### src/rtl/timer_dev_pkg.sv
// Shared register offsets, mode codes, FSM state encoding and CTRL layout for timer_dev.
package timer_dev_pkg;

   localparam int unsigned DATA_W = 32;
   localparam int unsigned OFF_W  = 4;

   // Byte offsets within the 16-byte window
   localparam logic [OFF_W-1:0] TIMER_CTRL   = 4'h0;
   localparam logic [OFF_W-1:0] TIMER_PRESET = 4'h4;
   localparam logic [OFF_W-1:0] TIMER_COUNT  = 4'h8;
   localparam logic [OFF_W-1:0] TIMER_RSVD   = 4'hC;

   // Word selects derived from the byte offsets
   localparam logic [1:0] SEL_CTRL   = TIMER_CTRL[3:2];
   localparam logic [1:0] SEL_PRESET = TIMER_PRESET[3:2];
   localparam logic [1:0] SEL_COUNT  = TIMER_COUNT[3:2];
   localparam logic [1:0] SEL_RSVD   = TIMER_RSVD[3:2];

   localparam logic [1:0] MODE_ONESHOT = 2'b00;
   localparam logic [1:0] MODE_AUTO    = 2'b01;

   typedef enum logic [1:0] {
      ST_IDLE = 2'b00,
      ST_LOAD = 2'b01,
      ST_CNT  = 2'b10,
      ST_INT  = 2'b11
   } state_t;

   typedef struct packed {
      logic [27:0] rsvd;
      logic        im;
      logic [1:0]  mode;
      logic        en;
   } ctrl_t;

endpackage

### src/rtl/timer_dev.sv
// Memory-mapped countdown timer with CTRL/PRESET/COUNT registers and a masked interrupt.
// Auto-reload mode exists only when TIMER_AUTORELOAD_EN is defined; otherwise every count is one-shot.
module timer_dev
   import timer_dev_pkg::*;
#(
   parameter logic [DATA_W-1:0] BASE_ADDR = 32'h0000_7F00
) (
   input  logic              clk,
   input  logic              reset,
   input  logic [DATA_W-1:0] addr,
   input  logic              we,
   input  logic [DATA_W-1:0] wdata,
   output logic [DATA_W-1:0] rdata,
   output logic              irq
);

   logic              in_win;
   logic [1:0]        sel;
   logic              wr_ctrl;
   logic              wr_preset;
   logic              addr_unused;

   logic              en, en_n;
   logic              im, im_n;
   logic [1:0]        mode;
   logic              auto_mode;
   logic [DATA_W-1:0] preset, preset_n;
   logic [DATA_W-1:0] count, count_n;
   logic              pend, pend_n;
   logic              irq_n;
   logic              en_clr;
   state_t            state, state_n;
   ctrl_t             ctrl_rd;

   // Bus decode; byte lane bits are ignored
   assign in_win      = (addr[DATA_W-1:4] == BASE_ADDR[DATA_W-1:4]);
   assign sel         = addr[3:2];
   assign wr_ctrl     = we & in_win & (sel == SEL_CTRL);
   assign wr_preset   = we & in_win & (sel == SEL_PRESET);
   assign addr_unused = ^addr[1:0];

`ifdef TIMER_AUTORELOAD_EN
   logic [1:0] mode_q;

   always_ff @(posedge clk or posedge reset) begin
      if (reset)        mode_q <= MODE_ONESHOT;
      else if (wr_ctrl) mode_q <= wdata[2:1];
   end

   assign mode = mode_q;
`else
   assign mode = MODE_ONESHOT;
`endif

   assign auto_mode = (mode == MODE_AUTO);

   // FSM state register and datapath registers
   always_ff @(posedge clk or posedge reset) begin
      if (reset) begin
         state  <= ST_IDLE;
         en     <= 1'b0;
         im     <= 1'b0;
         preset <= '0;
         count  <= '0;
         pend   <= 1'b0;
         irq    <= 1'b0;
      end else begin
         state  <= state_n;
         en     <= en_n;
         im     <= im_n;
         preset <= preset_n;
         count  <= count_n;
         pend   <= pend_n;
         irq    <= irq_n;
      end
   end

   // Next-state and COUNT update; FSM acts on the registered EN
   always_comb begin
      state_n = state;
      count_n = count;
      en_clr  = 1'b0;
      case (state)
         ST_IDLE: begin
            if (en) state_n = ST_LOAD;
         end
         ST_LOAD: begin
            if (!en) begin
               state_n = ST_IDLE;
            end else begin
               count_n = preset;
               state_n = ST_CNT;
            end
         end
         ST_CNT: begin
            if (!en) begin
               state_n = ST_IDLE;
            end else if (count <= DATA_W'(1)) begin
               count_n = '0;
               state_n = ST_INT;
            end else begin
               count_n = count - DATA_W'(1);
            end
         end
         ST_INT: begin
            if (auto_mode && en) begin
               state_n = ST_LOAD;
            end else begin
               state_n = ST_IDLE;
               en_clr  = ~auto_mode;
            end
         end
         default: state_n = ST_IDLE;
      endcase
   end

   // Register writes, pending flag and interrupt; a CTRL write overrides the FSM's EN clear
   always_comb begin
      en_n     = wr_ctrl   ? wdata[0] : (en & ~en_clr);
      im_n     = wr_ctrl   ? wdata[3] : im;
      preset_n = wr_preset ? wdata    : preset;
      pend_n   = pend;
      if (state_n == ST_INT)         pend_n = 1'b1;
      else if (auto_mode)            pend_n = 1'b0;
      else if (wr_ctrl || wr_preset) pend_n = 1'b0;
      irq_n = im_n & pend_n;
   end

   // Combinational read mux
   always_comb begin
      rdata        = '0;
      ctrl_rd      = '0;
      ctrl_rd.en   = en;
      ctrl_rd.mode = mode;
      ctrl_rd.im   = im;
      if (in_win) begin
         case (sel)
            SEL_CTRL:   rdata = ctrl_rd;
            SEL_PRESET: rdata = preset;
            SEL_COUNT:  rdata = count;
            SEL_RSVD:   rdata = '0;
            default:    rdata = '0;
         endcase
      end
   end

endmodule

### config.mk
export PLATFORM = asap7
export DESIGN_NAME = timer_dev
export DESIGN_NICKNAME = d
export VERILOG_FILES = /design/src/rtl/timer_dev_pkg.sv /design/src/rtl/timer_dev.sv
export SDC_FILE = /design/constraint.sdc
export NUM_CORES = 1
export LEC_CHECK = 0
export BUFFER_PORTS_ARGS = -buffer_cell BUFx2_ASAP7_75t_R
export CORE_ASPECT_RATIO = 0.8
export CORE_MARGIN = 0.75
export CORE_UTILIZATION = 25
export CORNER = TC
export CTS_CLUSTER_DIAMETER = 30
export DETAILED_ROUTE_END_ITERATION = 16
export PLACE_DENSITY_LB_ADDON = 0.1
export SLEW_MARGIN = 20
export SYNTH_ARGS = -nofsm -noshare
export SYNTH_HDL_FRONTEND = slang
export SYNTH_SLANG_ARGS = --single-unit
### constraint.sdc
# times in ps, capacitances in fF
create_clock -name clk -period 320 [get_ports clk]
set_input_delay 32 -clock clk [delete_from_list [all_inputs] [get_ports clk]]
set_output_delay 32 -clock clk [all_outputs]
set_load 1 [all_outputs]
### Yosys cells after proc, flatten, opt, wreduce, memory -nomap -nowiden

Cells that the tools add are included.

| storage, ports and cells | value |
|---|---|
| input port bits | 67 |
| output and inout port bits | 33 |
| word-level logic and storage cells | 46 |
| RAM bits | 0 |
| memory bits (read-only) | 0 |
| register bits after elaboration | 70 |
| memories kept | 0 |
| latch bits | 0 |

| cells by class | value |
|---|---|
| $mul | 0 |
| $add $sub $neg | 1 |
| divide/modulo/power cells | 0 |
| shift operators | 0 |
| multiplexer cells | 16 |
| bitwise logic cells | 6 |
| $lt $le $gt $ge | 1 |
| reductions and logical operators | 5 |
| equal/unequal tests | 10 |

Operators with widths:

| cell | count |
|---|---|
| $mux 32 | 4 |
| $pmux 32 s4 | 1 |
| $pmux 32 s2 | 1 |
| $le 32x1->1 const B | 1 |
| $sub 32x1->32 const B | 1 |
| $eq 28x11->1 const B | 1 |
| $eq 2x2->1 const B | 5 |
| $mux 2 | 4 |
| $pmux 2 s4 | 1 |
| $and 1x1->1 | 5 |
| $mux 1 | 5 |
| $eq 2x1->1 const B | 2 |
| $logic_not 2->1 | 2 |
| $ne 2x2->1 const B | 2 |
| $reduce_and 3->1 | 1 |
| $reduce_bool 2->1 | 1 |
| $logic_or 1x1->1 | 1 |
| $not 1->1 | 1 |

### Longest topological paths before layout

Gate-level depths: netlist (run 1).

| logic depth | value |
|---|---|
| word-level depth | 7 |
| depth in mapped cells | 8 |
| depth with buffers taken out | 6 |

### Worst setup path before layout (run 1)

OpenSTA, ideal clock, no wires.

| timing path | value |
|---|---|
| path kind | register to register |
| start point | register count[20] |
| end point | register count[12] |
| cell stages (with the launch flop) | 8 |
| period minus slack after synthesis | 291.4 ps |
| slack | 28.6 ps |
| arrival | 282.9 ps |
| library setup time | 8.5 ps |
| path through | DFFASRHQNx1 > AND4x2 > AND4x1 > AO31x2 > BUFx6f > BUFx12f > OAI22x1 > AO22x2 |

| between the ends | value |
|---|---|
| longest elaborated chain between the ends | 4 |

Ends and longest elaborated chain:

| what | line | source |
|---|---|---|
| from (decl) | timer_dev.sv:28 | `logic [DATA_W-1:0] count, count_n;` |
| from (signal assigned) | timer_dev.sv:72 | `count <= count_n;` |
| $le 32x1->1 | timer_dev.sv:98 | `end else if (count <= DATA_W'(1)) begin` |
| $mux 32 | timer_dev.sv:98 |  |
| $mux 32 | timer_dev.sv:96 | `if (!en) begin` |
| $pmux 32 s2 | timer_dev.sv:83 | `case (state)` |

Every way passes these cells. The select of a mux whose other input is x is not followed.
A chain may end at the register's enable or synchronous reset.

### Worst setup path after layout (run 1)

| timing path | value |
|---|---|
| start point | register count[15] |
| end point | register count[18] |

| between the ends | value |
|---|---|
| longest elaborated chain between the ends | 4 |
| elaborated cells between the ends (all ways) | 5 |
| those cells by class | add/sub: 1; order compare: 1; mux: 3 |

Ends and longest elaborated chain:

| what | line |
|---|---|
| $sub 32x1->32 / $le 32x1->1 (equally long branches) | timer_dev.sv:102, timer_dev.sv:98 |
| $mux 32 (*) | timer_dev.sv:98 |
| $mux 32 (*) | timer_dev.sv:96 |
| $pmux 32 s2 (*) | timer_dev.sv:83 |

Every way passes the cells marked *; elsewhere a longest branch is shown, timed or not. The select of a mux whose other input is x is not followed.

==> flow_summary.json, run 1 <==
{
  "num_antenna_cells": 0,
  "grt_overflow": 0,
  "place_area_um2": 86.43,
  "final_cell_count_no_fill": 871,
  "status": "finished clean",
  "fin_ws_ps": 15.58,
  "cp_max_fo": 14,
  "cts-buffers-inserted": 9,
  "final_cell_mix": "BUFx2 (157), DFFASRHQNx1 (70), TIEHIx1 (70)",
  "yosys.area.top_type": "DFFASRHQNx1",
  "critical_path_arrival_ps": 361,
  "post_drt_wl_per_cell_um": 2.194,
  "finClkSkew_ps": 4.205,
  "ctsRootBufferMaster": "BUFx4",
  "period_share_pct": 95.13,
  "rows": 56,
  "holdCritPathClass": "in2async",
  "firstDrtPassIters": 4,
  "slew_headroom_pct": 23.60,
  "final_nets": 821,
  "leakage_nw": 92.27,
  "stdcell_area_um2": 92.77,
  "coreArea_um2": 286.6,
  "ioPinCount": 100,
  "worstMarginPinSlew_ps": 244.5,
  "cts_tree": "built",
  "drv_slew": 0,
  "min_period_ps": 304.4,
  "final.fill_count": 1389,
  "vias_per_cell": 6.819,
  "hold_viol": 0,
  "synthFlopType": "DFFASRHQNx1",
  "wl_mm": 1.911,
  "grt_usage_pct": 6.806,
  "ant_nets": 0,
  "grt_pass1_vias": 5523,
  "yosys_warnings": 1,
  "ctsLongestPathBuffers": 2,
  "grt_pass1_wl_mm": 2.927,
  "clk_latency_ps": 64,
  "utilization_pct": 32.37,
  "fp.dieW_um": 20.48,
  "worstSetupEndpointType": "register",
  "power_density_mw_per_mm2": 4737,
  "cts_max_level": 3,
  "place.gp.congestion": 0.5533,
  "dieArea_um2": 341.6,
  "drive_gt1_share_pct": 48.88,
  "initial_core_util_pct": 25.13,
  "fin_tns_setup_ps": 0,
  "ir_drop_v": 0.002215,
  "setup_viol": 0,
  "synth_top_area_share_pct": 36.84,
  "final_common_cell": "BUFx2",
  "dp_slack_ps": 11.67,
  "port_buffers": 97,
  "max_cap_violations": 0,
  "yosysSeqAreaShare_pct": 36.84,
  "clkSinkCount": 70,
  "num_vias": 5939,
  "syn_area_um2": 72.03,
  "clkTransAtPathRegs_ps": 25,
  "grt_max_degree": 71,
  "timing.hold.ws_ps": 2.743,
  "ys_ff_latch": 70,
  "p_total_mw": 0.4394,
  "yosysUniqueCellTypes": 38,
  "rsz0062_at_grt": "no",
  "die_h_um": 16.68,
  "cts_setup_buffers": 0,
  "place_hpwl_mm": 1.384,
  "synthTopCellsByArea": "DFFASRHQNx1 (37%), OA22x2 (9.1%), OA21x2 (8.1%), NAND2x1 (6.3%), NOR2x1 (4.4%)",
  "setup.worst_path.start_class": "register",
  "drt-initial-drc-count": 136,
  "ys_async_sr_fraction_pct": 100.0,
  "avgSynthCellArea_um2": 0.1423,
  "fmax_ghz": 3.285,
  "drc": 0,
  "area_delta_synth_final_pct": 28.81,
  "synthCells": 506,
  "place_inst": 795,
  "worstSetupPathType": "reg2reg",
  "critPathRequiredTime_ps": 377
}
## state kept, by name (all words and copies together) (netlist names)
register  count
pend          1
im            1
irq           1
preset       32
count        32
state         2
en            1
## final timing paths
kind	from	to	slack, ps	cells after the start
worst max-delay path	count[15]$_DFFE_PP0P_	count[18]$_DFFE_PP0P_	16	6
worst min-delay path	reset	preset[11]$_DFFE_PP0P_	3	4
worst max register to register	count[15]$_DFFE_PP0P_	count[18]$_DFFE_PP0P_	16	6
worst min register to register	count[31]$_DFFE_PP0P_	count[31]$_DFFE_PP0P_	66	1
max in group asynchronous	reset	count[0]$_DFFE_PP0P_	230	4
min in group clk	wdata[24]	preset[24]$_DFFE_PP0P_	5	3
## critical path, stage by stage (launching register included)
cell and delay, ps:
DFFASRHQNx1 64, AND5x2 47, AND4x1 43, AO31x2 55, BUFx6f 38, OA31x2 33
OAI22x1 11
## per-layer routing
layer	wire, um	vias up	share of wire, %	track usage, %
M5	26	0	1.4	1.033
M3	821	276	43	11.72
M1	-	2271	-	-
M6	0	0	0	0
M4	144	36	7.5	2.446
M7	0	-	0	0
M2	919	3356	48	18.41
## power breakdown
part / internal [mW] / leakage, nW / total, mW / switching (mW)
Sequential: 0.176 / 12.0 / 0.176 / 0.00000000480
Combinational: 0.0281 / 77.7 / 0.0558 / 0.0276
Clock: 0.104 / 2.54 / 0.207 / 0.103
## final cells by class
type / count / area [um^2] / share of cell area, %
flip-flops and latches: 70 / 26.54 / 28.60
inverters: 35 / 1.545 / 1.666
repair buffers: 214 / 17.07 / 18.40
multi-input cells: 354 / 39.32 / 42.39
clock inverters: 3 / 0.2624 / 0.2829
tie cells: 70 / 3.062 / 3.300
clock buffers: 13 / 1.706 / 1.839
well taps: 112 / 3.266 / 3.520
## cell usage after synthesis, drive strengths merged, types with 2 or more instances
cell / number
DFFASRHQN: 70
OA21: 57
NAND2: 52
BUF: 46
OA22: 45
NOR2: 37
INV: 35
OAI22: 18
OAI21: 17
AND3: 16
OR3: 16
AND4: 15
AND2: 12
OR4: 12
OR5: 12
AND5: 9
AO21: 6
AO22: 5
AO221: 4
NAND3: 4
OR2: 4
OA211: 3
OA31: 3
XNOR2: 2
## repair_timing
action	CTS	global route
endpoints found under the hold margin	46	26
hold buffers	35	25
resized for setup	0	0
## cells by family after synthesis
group,share of synthesized area (%)
other cells,0.06073
flops,36.84
buf+inv,8.502
simple gates,25.36
compound gates,28.79
xor+xnor,0.4453
Power figures use the tool's default switching activity.
==> inputs of run 2 (changes only) <==
--- a/config.mk
+++ b/config.mk
@@ -8,7 +8,7 @@
 export BUFFER_PORTS_ARGS = -buffer_cell BUFx2_ASAP7_75t_R
 export CORE_ASPECT_RATIO = 0.8
 export CORE_MARGIN = 0.75
-export CORE_UTILIZATION = 25
+export CORE_UTILIZATION = 57
 export CORNER = TC
 export CTS_CLUSTER_DIAMETER = 30
 export DETAILED_ROUTE_END_ITERATION = 16
==> run 2 against run 1 <==
Against the previous run: critical path depth did not move; non-clock buffer count fell by 36; first-iteration DRC count rose by 3.7%; total power fell by 4.1%; fmax fell by 1.7%; via count fell by 2.4%; largest cell class unchanged.
==> flow_summary.json, run 2 (synthesis gave the netlist of run 1 again) <==
{
  "grt_usage_pct": 11.98,
  "fin_ws_ps": 10.46,
  "grt_max_degree": 71,
  "ioPinCount": 100,
  "status": "finished clean",
  "max_cap_violations": 0,
  "grt_pass1_wl_mm": 2.561,
  "power_density_mw_per_mm2": 4752,
  "cts_max_level": 3,
  "cp_slowest_cell": "DFFASRHQNx1",
  "clk_latency_ps": 64,
  "drive_gt1_share_pct": 46.33,
  "cts_tree": "built",
  "reg.largest.list": "count (32), preset (32), state (2)",
  "ctsRootBufferMaster": "BUFx4",
  "worstMarginPinSlew_ps": 136.9,
  "finClkSkew_ps": 3.810,
  "leakage_nw": 87.74,
  "critical_path_arrival_ps": 368,
  "die_h_um": 11.55,
  "wl_mm": 1.570,
  "drv_slew": 0,
  "firstDrtPassIters": 4,
  "dp_slack_ps": 16.02,
  "num_antenna_cells": 0,
  "period_share_pct": 96.73,
  "coreArea_um2": 125.2,
  "setup_viol": 0,
  "cts_setup_buffers": 0,
  "cp_max_fo": 20,
  "min_period_ps": 309.5,
  "clkSinkCount": 70,
  "utilization_pct": 70.82,
  "fmax_ghz": 3.231,
  "ant_nets": 0,
  "worstSetupEndpointType": "register",
  "grt_pass1_vias": 5478,
  "initial_core_util_pct": 57.55,
  "area_delta_synth_final_pct": 23.06,
  "drt-initial-drc-count": 141,
  "cts-buffers-inserted": 9,
  "worstSetupPathType": "reg2reg",
  "ir_drop_v": 0.001936,
  "holdCritPathClass": "in2reg",
  "drc": 0,
  "place.gp.congestion": 0.5849,
  "final_nets": 785,
  "setup.worst_path.start_class": "register",
  "rsz0062_at_grt": "no",
  "final_cell_mix": "BUFx2 (131), DFFASRHQNx1 (70), TIEHIx1 (70)",
  "timing.hold.ws_ps": 4.023,
  "ctsLongestPathBuffers": 2,
  "clkTransAtPathRegs_ps": 22,
  "num_vias": 5796,
  "cts_resized": 0,
  "grt_overflow": 0,
  "fp.dieW_um": 14.07,
  "cp_top_family": "simple AND/OR/NAND/NOR gates",
  "hold_viol": 0,
  "post_drt_wl_per_cell_um": 1.970,
  "final_common_cell": "BUFx2",
  "rows": 37,
  "place_hpwl_mm": 1.122,
  "fin_tns_setup_ps": 0,
  "final.fill_count": 681,
  "cp_slowest_stage_delay_ps": 72,
  "port_buffers": 97,
  "path_cells": "AND5x2 > AND4x1 > AO31x2 > BUFx6f > NOR2x2 > AO222x2",
  "vias_per_cell": 7.272,
  "critPathRequiredTime_ps": 378,
  "dieArea_um2": 162.5,
  "crit_buf_inv": 1,
  "slew_headroom_pct": 57.23
}
## run 2: cell types whose count changed in the layout (fill, tap and decap cells not counted)
| cell | before | now |
|---|---|---|
| BUFx10 | 3 | 1 |
| BUFx2 | 157 | 131 |
| BUFx6f | 11 | 8 |
| INVx3 | 0 | 2 |
| INVx4 | 3 | 0 |
| BUFx3 | 46 | 40 |
| BUFx8 | 1 | 3 |
## run 2: layout make-up
| cell class | instances | area, um^2 | area share, % |
|---|---|---|---|
| clock inverters | 2 | 0.1458 | 0.1645 |
| well taps | 74 | 2.158 | 2.435 |
| flip-flops and latches | 70 | 26.54 | 29.94 |
| multi-input cells | 354 | 39.32 | 44.37 |
| repair buffers | 178 | 14.14 | 15.96 |
| clock buffers | 14 | 1.720 | 1.941 |
| inverters | 35 | 1.545 | 1.744 |
| tie cells | 70 | 3.062 | 3.455 |
## run 2: path summary, 6_finish.rpt
path	from	to	slack, ps	cells after the start
worst max-delay path	count[13]$_DFFE_PP0P_	count[3]$_DFFE_PP0P_	10	6
worst min-delay path	addr[2]	im$_DFF_PP0_	4	3
worst max register to register	count[13]$_DFFE_PP0P_	count[3]$_DFFE_PP0P_	10	6
worst min register to register	count[8]$_DFFE_PP0P_	count[8]$_DFFE_PP0P_	65	1
max in group asynchronous	reset	preset[29]$_DFFE_PP0P_	260	4
min in group asynchronous	reset	im$_DFF_PP0_	16	4
## run 2: timing repair
item / CTS / global route
hold buffers: 32 / 1
endpoints found under the hold margin: 35 / 3
endpoints found under the setup margin: 0 / 0
## run 2: report_power, final
part           internal (mW)  switching, mW
Clock                  0.100         0.0946
Combinational         0.0239         0.0260
Sequential             0.177  0.00000000460
## run 2: layer usage
layer	routed length, um	GRT usage, %	vias up
M7	0	0	-
M6	0	0	0
M5	30	2.082	0
M4	185	4.251	47
M3	725	22.51	412
M2	628	30.32	3138
M1	-	-	2199
## run 2: through the flow
stage | power [mW] | area, um^2 | instances
after global placement | 0.2246 | 84.36 | 748
final | 0.4212 | 88.63 | 797
after global routing | 0.4320 | 88.63 | 797
after floorplan | 0.2080 | 75.04 | 575
after CTS | 0.4214 | 88.56 | 796
after detailed placement | 0.2251 | 84.36 | 748
## run 2: worst register-to-register path, delay by kind of cell (launching register included)
family / cells / stage delay, ps
simple gates: 3 / 121
compound gates: 2 / 79
buf+inv: 1 / 32
flops: 1 / 72
==> inputs of run 3 (changes only) <==
--- a/config.mk
+++ b/config.mk
@@ -7,7 +7,7 @@
 export LEC_CHECK = 0
 export BUFFER_PORTS_ARGS = -buffer_cell BUFx2_ASAP7_75t_R
 export CORE_ASPECT_RATIO = 0.8
-export CORE_MARGIN = 0.75
+export CORE_MARGIN = 3
 export CORE_UTILIZATION = 57
 export CORNER = TC
 export CTS_CLUSTER_DIAMETER = 30
==> run 3 against run 2 <==
Against the previous run: sequential share of layout area fell by 0.064 points; wire length rose by 14%; cell area grew 0.21%; largest power group unchanged.
==> flow_summary.json, run 3 (synthesis gave the netlist of run 1 again) <==
{
  "routed-wl-m4_um": 222,
  "holdCritPathClass": "in2async",
  "final_cell_mix": "BUFx2 (131), DFFASRHQNx1 (70), TIEHIx1 (70)",
  "max_cap_violations": 0,
  "critical_path_arrival_ps": 362,
  "leakage_nw": 88.45,
  "power_density_mw_per_mm2": 4634,
  "final_nets": 788,
  "cts_tree": "built",
  "cts_max_level": 3,
  "worstMarginPinSlew_ps": 119.6,
  "ctsLongestPathBuffers": 2,
  "final.fill_count": 676,
  "grt_pass1_vias": 5521,
  "fmax_ghz": 3.271,
  "place_hpwl_mm": 1.347,
  "status": "finished clean",
  "initial_core_util_pct": 59.15,
  "ant_nets": 0,
  "critPathRequiredTime_ps": 376,
  "crit-reg2reg-launch": "count[12]$_DFFE_PP0P_",
  "drt-m2-wl_um": 650,
  "fp.dieW_um": 18.57,
  "post_drt_wl_per_cell_um": 2.251,
  "cts_setup_buffers": 0,
  "setup_viol": 0,
  "firstDrtPassIters": 4,
  "clk_latency_ps": 63,
  "ir_drop_v": 0.002437,
  "cp_slowest_stage_delay_ps": 74,
  "utilization_pct": 72.94,
  "ioPinCount": 100,
  "stdcell_area_um2": 88.82,
  "reg.largest.list": "count (32), preset (32), state (2)",
  "rsz0062_at_grt": "no",
  "setup.worst_path.start_class": "register",
  "place.gp.congestion": 0.5771,
  "reg2reg_to": "count[18]$_DFFE_PP0P_",
  "num_antenna_cells": 0,
  "top_layer": "M5",
  "slew_headroom_pct": 62.64,
  "rows": 36,
  "vias_per_cell": 7.455,
  "seqCellArea_um2": 26.54,
  "cp_top_family": "compound AO/OA/AOI/OAI gates",
  "die_h_um": 16.05,
  "cp_slowest_cell": "DFFASRHQNx1",
  "wl_mm": 1.794,
  "grt_usage_pct": 7.140,
  "fin_ws_ps": 14.32,
  "worstSetupPathType": "reg2reg",
  "grt_max_degree": 71,
  "period_share_pct": 95.52,
  "min_period_ps": 305.7,
  "num_vias": 5942,
  "area_delta_synth_final_pct": 23.32,
  "drt-initial-drc-count": 136,
  "crit_buf_inv": 1,
  "reg2reg_setup_slack_ps": 14,
  "clkSinkCount": 70,
  "grt_pass1_wl_mm": 2.804,
  "port_buffers": 97,
  "cp_max_fo": 13,
  "coreArea_um2": 121.8,
  "finClkSkew_ps": 3.792,
  "dieArea_um2": 298.1,
  "worstSetupEndpointType": "register",
  "ctsRootBufferMaster": "BUFx4",
  "drc": 0,
  "rr_worst_depth": 6,
  "dp_slack_ps": 15.52,
  "timing.hold.ws_ps": 4.046,
  "path_cells": "AND5x2 > AND4x1 > AO31x2 > BUFx3 > OA31x2 > OAI22x1",
  "hold_viol": 0,
  "multiInputGateArea_um2": 39.32,
  "cts-buffers-inserted": 9,
  "drive_gt1_share_pct": 46.48,
  "clkTransAtPathRegs_ps": 23,
  "fin_tns_setup_ps": 0,
  "place_area_um2": 84.68,
  "drv_slew": 0,
  "dr_wl_m3_um": 788,
  "grt_overflow": 0,
  "final_common_cell": "BUFx2"
}
## run 3: cell types whose count changed in the layout (fill, tap and decap cells not counted)
cell | before | now
BUFx6f | 8 | 6
INVx4 | 0 | 1
BUFx3 | 40 | 43
BUFx10 | 1 | 4
BUFx8 | 3 | 1
INVx3 | 2 | 1
## run 3: tightest hold or removal path, delay by kind of cell
family	cells	cell delay [ps]
buffers and inverters	4	69
## run 3: layer usage
| layer | global-route usage [%] | vias up |
|---|---|---|
| M1 | - | 2204 |
| M2 | 16.07 | 3229 |
| M3 | 12.76 | 425 |
| M4 | 2.898 | 84 |
| M5 | 3.408 | 0 |
| M6 | 0 | 0 |
| M7 | 0 | - |
## run 3: layout make-up
class	instances	area share [%]
Multi-Input combinational cell	354	44.27
Clock buffer	13	1.773
Inverter	35	1.740
Clock inverter	2	0.1806
Timing Repair Buffer	181	16.35
Sequential cell	70	29.88
Tie cell	70	3.447
Tap cell	72	2.364
## run 3: how the worst max path moves through the flow
stage | startpoint | to | slack (ps) | cells past startpoint
2_1_floorplan | count[20]$_DFFE_PP0P_ | count[12]$_DFFE_PP0P_ | 29 | 7
3_3_place_gp | addr[19] | preset[17]$_DFFE_PP0P_ | 18 | 7
3_5_place_dp | addr[19] | preset[16]$_DFFE_PP0P_ | 16 | 7
4_1_cts | count[3]$_DFFE_PP0P_ | count[24]$_DFFE_PP0P_ | 16 | 6
5_1_grt | count[3]$_DFFE_PP0P_ | count[24]$_DFFE_PP0P_ | 5 | 6
6_report | count[12]$_DFFE_PP0P_ | count[18]$_DFFE_PP0P_ | 14 | 6
## run 3: what timing repair did
item / in CTS / in global routing
resized for setup: 0 / 0
hold endpoints to repair: 65 / 0
hold buffers: 33 / 0
## run 3: stage by stage
stage	instances	total power, mW
after floorplan	575	0.2080
after global placement	749	0.2247
after global routing	797	0.4221
final	797	0.4116
after CTS	797	0.4122
after detailed placement	749	0.2254
## run 3: report_power, final
group	total, mW	switching [mW]	internal [mW]	leakage [nW]
Combinational	0.0504	0.0259	0.0244	74.2
Clock	0.185	0.0920	0.0927	2.17
Sequential	0.177	0.00000000486	0.177	12.0
